`src/rtl/mips_mc_core.sv`:
```
// Multicycle MIPS-subset core: FETCH/DECODE/EXEC/MEM/WB over a ready-handshaked word port.
// Optional mult/div (single EXEC cycle) enabled by defining MIPS_MC_MULDIV_EN.
module mips_mc_core #(
  parameter int D_WIDTH  = 32,
  parameter int A_WIDTH  = 8,
  parameter int NREG     = 32,
  parameter int PROG_LEN = 16
) (
  input  logic               Clk,
  input  logic               Rst,
  input  logic               Str,
  output logic               Done,
  output logic               Err,
  output logic [A_WIDTH-1:0] Addr,
  output logic [D_WIDTH-1:0] WData,
  input  logic [D_WIDTH-1:0] RData,
  output logic               RW,
  output logic               En,
  input  logic               Rdy,
  input  logic [4:0]         DbgSel,
  output logic [D_WIDTH-1:0] DbgData
);

  localparam int RI_W = (NREG > 1) ? $clog2(NREG) : 1;
  localparam logic [A_WIDTH-1:0] PC_END = A_WIDTH'(PROG_LEN);

  localparam logic [5:0] OP_R    = 6'd0;
  localparam logic [5:0] OP_ADDI = 6'd8;
  localparam logic [5:0] OP_LW   = 6'd35;
  localparam logic [5:0] OP_SW   = 6'd43;
  localparam logic [5:0] OP_BEQ  = 6'd4;
  localparam logic [5:0] OP_BNE  = 6'd5;
  localparam logic [5:0] OP_HALT = 6'd63;

  localparam logic [5:0] FN_SLL = 6'd0;
  localparam logic [5:0] FN_SRL = 6'd2;
  localparam logic [5:0] FN_ADD = 6'd32;
  localparam logic [5:0] FN_SUB = 6'd34;
  localparam logic [5:0] FN_AND = 6'd36;
  localparam logic [5:0] FN_OR  = 6'd37;
  localparam logic [5:0] FN_SLT = 6'd42;
`ifdef MIPS_MC_MULDIV_EN
  localparam logic [5:0] FN_MULT = 6'd24;
  localparam logic [5:0] FN_DIV  = 6'd26;
`endif

  typedef enum logic [2:0] {
    S_IDLE, S_FETCH, S_DECODE, S_EXEC, S_MEM, S_WB, S_DONE
  } state_t;

  state_t state, nxt;

  logic [A_WIDTH-1:0] pc, mar;
  logic [31:0]        ir;
  logic [D_WIDTH-1:0] a, b, res;
  logic               err_q;
  logic [D_WIDTH-1:0] rf [NREG];

  logic [5:0]         op, fn;
  logic [4:0]         rs, rt, rd, sh, dest;
  logic [D_WIDTH-1:0] simm, rs_val, rt_val, alu;
  logic               is_r, op_ok, fn_ok, uses_rs, illegal, taken;

  function automatic logic reg_bad(input logic [4:0] idx);
    return {1'b0, idx} >= 6'(NREG);
  endfunction

  assign op   = ir[31:26];
  assign rs   = ir[25:21];
  assign rt   = ir[20:16];
  assign rd   = ir[15:11];
  assign sh   = ir[10:6];
  assign fn   = ir[5:0];
  assign simm = {{(D_WIDTH-16){ir[15]}}, ir[15:0]};
  assign is_r = (op == OP_R);
  assign dest = is_r ? rd : rt;

  // Register reads; indices beyond NREG read as zero.
  always_comb begin
    rs_val  = '0;
    rt_val  = '0;
    DbgData = '0;
    if (!reg_bad(rs))     rs_val  = rf[rs[RI_W-1:0]];
    if (!reg_bad(rt))     rt_val  = rf[rt[RI_W-1:0]];
    if (!reg_bad(DbgSel)) DbgData = rf[DbgSel[RI_W-1:0]];
  end

  always_comb begin
    op_ok = 1'b0;
    case (op)
      OP_R, OP_ADDI, OP_LW, OP_SW, OP_BEQ, OP_BNE, OP_HALT: op_ok = 1'b1;
      default: op_ok = 1'b0;
    endcase
    fn_ok = 1'b0;
    case (fn)
      FN_SLL, FN_SRL, FN_ADD, FN_SUB, FN_AND, FN_OR, FN_SLT: fn_ok = 1'b1;
`ifdef MIPS_MC_MULDIV_EN
      FN_MULT, FN_DIV: fn_ok = 1'b1;
`endif
      default: fn_ok = 1'b0;
    endcase
    // Shifts take their source from rt; rs is a don't-care field there.
    uses_rs = is_r ? !(fn == FN_SLL || fn == FN_SRL) : (op != OP_HALT);
    illegal = !op_ok || (is_r && !fn_ok)
           || (uses_rs && reg_bad(rs))
           || ((op != OP_HALT) && reg_bad(rt))
           || (is_r && reg_bad(rd));
  end

  always_comb begin
    alu = a + simm;
    if (is_r) begin
      case (fn)
        FN_SLL: alu = b << sh;
        FN_SRL: alu = b >> sh;
        FN_ADD: alu = a + b;
        FN_SUB: alu = a - b;
        FN_AND: alu = a & b;
        FN_OR:  alu = a | b;
        FN_SLT: begin
          alu    = '0;
          alu[0] = ($signed(a) < $signed(b));
        end
`ifdef MIPS_MC_MULDIV_EN
        FN_MULT: alu = $signed(a) * $signed(b);
        FN_DIV:  alu = (b == '0) ? '1 : $signed(a) / $signed(b);
`endif
        default: alu = '0;
      endcase
    end
  end

  assign taken = (op == OP_BEQ) ? (a == b) : (a != b);

  always_ff @(posedge Clk or negedge Rst) begin
    if (!Rst) state <= S_IDLE;
    else      state <= nxt;
  end

  always_comb begin
    nxt   = state;
    En    = 1'b0;
    RW    = 1'b0;
    Addr  = '0;
    WData = '0;
    case (state)
      S_IDLE: if (Str) nxt = S_FETCH;
      S_FETCH: begin
        if (pc == PC_END) begin
          nxt = S_DONE;
        end else begin
          En   = 1'b1;
          Addr = pc;
          if (Rdy) nxt = S_DECODE;
        end
      end
      S_DECODE: nxt = (op == OP_HALT || illegal) ? S_DONE : S_EXEC;
      S_EXEC: begin
        if (op == OP_LW || op == OP_SW)        nxt = S_MEM;
        else if (op == OP_BEQ || op == OP_BNE) nxt = S_FETCH;
        else                                   nxt = S_WB;
      end
      S_MEM: begin
        En    = 1'b1;
        RW    = (op == OP_SW);
        Addr  = mar;
        WData = (op == OP_SW) ? b : '0;
        if (Rdy) nxt = (op == OP_LW) ? S_WB : S_FETCH;
      end
      S_WB:   nxt = S_FETCH;
      S_DONE: if (Str) nxt = S_FETCH;
      default: nxt = S_IDLE;
    endcase
  end

  always_ff @(posedge Clk or negedge Rst) begin
    if (!Rst) begin
      pc    <= '0;
      mar   <= '0;
      ir    <= '0;
      a     <= '0;
      b     <= '0;
      res   <= '0;
      err_q <= 1'b0;
      for (int i = 0; i < NREG; i++) rf[i] <= '0;
    end else begin
      case (state)
        S_IDLE, S_DONE: begin
          if (Str) begin
            pc    <= '0;
            err_q <= 1'b0;
          end
        end
        S_FETCH: begin
          if (pc != PC_END && Rdy) begin
            ir <= RData[31:0];
            pc <= pc + A_WIDTH'(1);
          end
        end
        S_DECODE: begin
          a <= rs_val;
          b <= rt_val;
          if (illegal) err_q <= 1'b1;
        end
        S_EXEC: begin
          res <= alu;
          mar <= A_WIDTH'(a + simm);
          if ((op == OP_BEQ || op == OP_BNE) && taken) pc <= pc + simm[A_WIDTH-1:0];
        end
        S_MEM: if (Rdy && op == OP_LW) res <= RData;
        S_WB:  if (dest != 5'd0) rf[dest[RI_W-1:0]] <= res;
        default: ;
      endcase
    end
  end

  assign Done = (state == S_DONE);
  assign Err  = (state == S_DONE) && err_q;

endmodule
```
`config.mk`:
```
export PLATFORM = ihp-sg13g2
export DESIGN_NAME = mips_mc_core
export DESIGN_NICKNAME = d
export VERILOG_FILES = /design/src/rtl/mips_mc_core.sv
export SDC_FILE = /design/constraint.sdc
export NUM_CORES = 2
export LEC_CHECK = 0
export BUFFER_PORTS_ARGS = -buffer_cell sg13g2_buf_2
export CAP_MARGIN = 20
export CORE_UTILIZATION = 45
export CTS_BUF_LIST = sg13g2_buf_8
export CTS_CLUSTER_DIAMETER = 120
export DETAILED_ROUTE_END_ITERATION = 6
export PLACE_DENSITY = 0.66
export SLEW_MARGIN = 20
export SYNTH_ARGS = -nofsm -noshare
export SYNTH_HDL_FRONTEND = slang
export SYNTH_SLANG_ARGS = --single-unit
export TNS_END_PERCENT = 1
```
`constraint.sdc`:
```
create_clock -name Clk -period 5.98 [get_ports Clk]
set_input_delay 1.196 -clock Clk [delete_from_list [all_inputs] [get_ports Clk]]
set_output_delay 1.196 -clock Clk [all_outputs]
set_load 0.02 [all_outputs]
```
==> results.json <==
{
  "outcome": "finished with violations",
  "violations": "max-fanout violations",
  "viasPerCell": 8.46,
  "rrSetupSlack_ns": 1.67,
  "drt-wirelength-per-cell_um": 52.6,
  "layout-drive-gt1-share": 0.0515,
  "post_synth_inst_count": 7499,
  "clock_tree_from_tritoncts": "done",
  "maximum_number_of_pins_on_one_net_before_global_route_repair": 17,
  "drv_cap": 0,
  "globalRoute.totalOverflow": 0,
  "ant_diodes": 0,
  "final-hold-violation-count": 0,
  "power.static_leakage_nw": 12000,
  "reg2reg_to": "rf[31]",
  "clock.fmax_mhz": 196,
  "placement.cell_area_um2": 141000,
  "yosysSeqAreaShare": 0.382,
  "grt.total_usage": 0.126,
  "antenna_left": 0,
  "initial_utilization": 0.453,
  "crit-reg2reg-launch": "ir[30]",
  "synth-warning-count": 1,
  "gr-usage-metal3": 0.218,
  "setup.worst_path.start_class": "input pin",
  "chipWidth_um": 605,
  "synth.distinct_cells": 38,
  "hold-path-endpoint": "mar[0]",
  "metal2_usage": 0.280,
  "synthesized_area_per_cell_um2": 19.5,
  "detail_route.drc_violations": 0,
  "drv_fanout": 1,
  "setup_repair_after_global_routing_missed_its_margin": "no",
  "drtIter0Drc": 5151,
  "worstPathCellList": "buf_2 > buf_1 > buf_4 > buf_1 > buf_1 > buf_1 > mux4_1 > mux4_1 > nand2_1 > o21ai_1 > buf_2",
  "die-height_um": 605,
  "hold_path.class": "reg -> reg",
  "power_density_over_the_cells_nw_per_um2": 257,
  "cts-root-buf": "sg13g2_buf_8",
  "routed-via-count": 59643,
  "endpoint_required_time_on_the_critical_path_ns": 4.78,
  "well_tap_count": 0,
  "numPortBuffers": 116,
  "areaGrowthSynthToFinish_pct": -0.354,
  "post-route-period-util": 0.852,
  "worst_path_largest_cell_delay_ns": 0.39,
  "synth_ff_type": "sg13g2_dfrbpq_1",
  "hold-path-cell-count": 2,
  "htreeDepth": 5,
  "clkTransAtPathRegs_ns": 0.04,
  "slew_headroom": 0.428,
  "critPathKind": "in -> out",
  "clk_latency_ns": 0.52,
  "totalNegativeSetupSlack_ns": 0,
  "finClkSkew_ns": 0.0241,
  "first_pass_grt_wire_length_um": 525000,
  "synth.largest_area_cell": "sg13g2_dfrbpq_1",
  "cts_setup_buffers": 0,
  "cts_resized": 0,
  "synth_area_leaders": "sg13g2_dfrbpq_1 38%, sg13g2_mux4_1 21%, sg13g2_mux2_1 15%, sg13g2_buf_1 8.0%, sg13g2_o21ai_1 2.7%",
  "antenna_violations_before_repair": 1,
  "die-area_um2": 366000,
  "critical-path-slowest-cell": "sg13g2_buf_1",
  "ys_seq_elements": 1140,
  "critical_path.top_delay_family": "buffers and inverters",
  "worst_setup_path_end_kind": "output pin",
  "synth.cell_area_um2": 146000,
  "holdCritStartpoint": "mar[0]",
  "synth_largest_type_area_fraction": 0.382,
  "max_slew.worst_pin.slew_ns": 1.43,
  "ioPinCount": 117,
  "global_route.usage.metal4": 0.00856,
  "cts.path.max_buffers": 4,
  "cts_inserted_buffers": 193,
  "setup_viol": 0,
  "ir_drop_v": 0.00388,
  "fin_area_um2": 146000,
  "crit_buf_inv": 7,
  "slew_viol_final": 0,
  "placement_rows": 150,
  "coreArea_um2": 323000,
  "crit_top_cell": "sg13g2_buf_1",
  "final_period_minus_worst_setup_slack_ns": 5.09,
  "drt_pass1_iterations": 5,
  "nets": 7072,
  "gpl.final_weighted_congestion": 0.564,
  "worst-path-max-fanout": 8,
  "critPathArrivalTime_ns": 3.90,
  "grt.busiest_layer": "Metal2",
  "clock-sinks": 1140,
  "timing.reg2reg.worst_path_depth": 12,
  "net_count_of_the_mapped_netlist": 7540,
  "totalWireLength_um": 371000,
  "crit_startpoint": "DbgSel[2]",
  "post_cts_hold_buffer_count": 0,
  "first_global_vias": 59346,
  "dpl.hpwl_um": 285000
}
where the power goes:
| part | total [mW] | internal [mW] | switching [mW] |
|---|---|---|---|
| clock network | 4.73 | 2.60 | 2.11 |
| registers | 16.1 | 14.0 | 2.14 |
| logic | 16.6 | 8.78 | 7.86 |
flip-flops by register name, summed over array words and instances (netlist names):
register,count
rf,992
a,32
b,32
ir,32
res,32
mar,8
pc,8
state,3
err_q,1
area by class of cell:
type                       instances  area (um^2)
timing repair buffer            1196         8940
clock inverter                     2         16.3
sequential                      1140        55800
multi-input combinational       4349        75000
clock buffer                     211         4980
inverter                         151          829
fill                           17991       177000
cells in the mapped netlist, drive strengths merged (17+ instances only):
cell and number:
buf 1859, mux2 1209, dfrbpq 1140, mux4 818, o21ai 442, nand2 356
nor2 302, a21oi 285, inv 151, a221oi 121, a22oi 108, nor3 103
and2 97, nand2b 86, nor2b 79, xnor2 64, nand3 62, a21o 57
xor2 42, nor4 25, nand4 24, or2 24, and3 17
metal layers:
| metal | part of all wire | routed length (um) |
|---|---|---|
| Metal2 | 0.46 | 169000 |
| Metal3 | 0.48 | 178000 |
| Metal4 | 0.057 | 21300 |
| Metal5 | 0.0047 | 1730 |
tightest hold or removal path, cell delays in order (launching register included):
cell and delay, ns:
sg13g2_dfrbpq_1 0.18, sg13g2_nand2_1 0.04, sg13g2_o21ai_1 0.04
cells by family (layout without fill, tap and decap cells):
| kind of cell | after synthesis | after routing | share of synthesized area |
|---|---|---|---|
| DFF | 1140 | 1140 | 0.382 |
| AOI/OAI and AO/OA | 1013 | 1013 | 0.0704 |
| buffers and inverters | 2010 | 1560 | 0.105 |
| and+or+nand+nor | 1203 | 1203 | 0.0690 |
| xor gates and xnor gates | 106 | 106 | 0.0105 |
| muxes | 2027 | 2027 | 0.363 |
through the flow:
step	setup WS [ns]	utilization	total power, mW	hold slack (ns)	instances
2_1_floorplan	2.30	-	28.9	0.263	7499
3_3_place_gp	1.03	0.436	32.2	0.278	6836
3_5_place_dp	0.893	0.436	32.4	0.280	6836
4_1_cts	0.910	0.451	37.0	0.290	7049
5_1_grt	0.799	0.451	38.8	0.295	7049
6_report	0.886	0.451	37.5	0.290	7049
cells in the final DEF, fill, tap and decap left out, types with 99 or more instances in the layout:
| master | count |
|---|---|
| sg13g2_mux4_1 | 818 |
| sg13g2_nor3_1 | 99 |
| sg13g2_dfrbpq_1 | 1140 |
| sg13g2_buf_2 | 128 |
| sg13g2_a21oi_1 | 278 |
| sg13g2_nand2_1 | 354 |
| sg13g2_o21ai_1 | 442 |
| sg13g2_buf_8 | 212 |
| sg13g2_nor2_1 | 302 |
| sg13g2_a22oi_1 | 108 |
| sg13g2_mux2_1 | 1209 |
| sg13g2_inv_1 | 150 |
| sg13g2_buf_1 | 1065 |
| sg13g2_a221oi_1 | 121 |
how the worst max path moves through the flow:
stage / endpoint / slack [ns] / depth (start not counted)
global placement: DbgData[23] / 1.03 / 11
global route: DbgData[17] / 0.80 / 10
CTS: DbgData[17] / 0.91 / 10
floorplan: DbgData[20] / 2.30 / 7
finish: DbgData[23] / 0.89 / 11
detailed placement: DbgData[17] / 0.89 / 10
No activity file was read; power rests on OpenSTA's default activity.
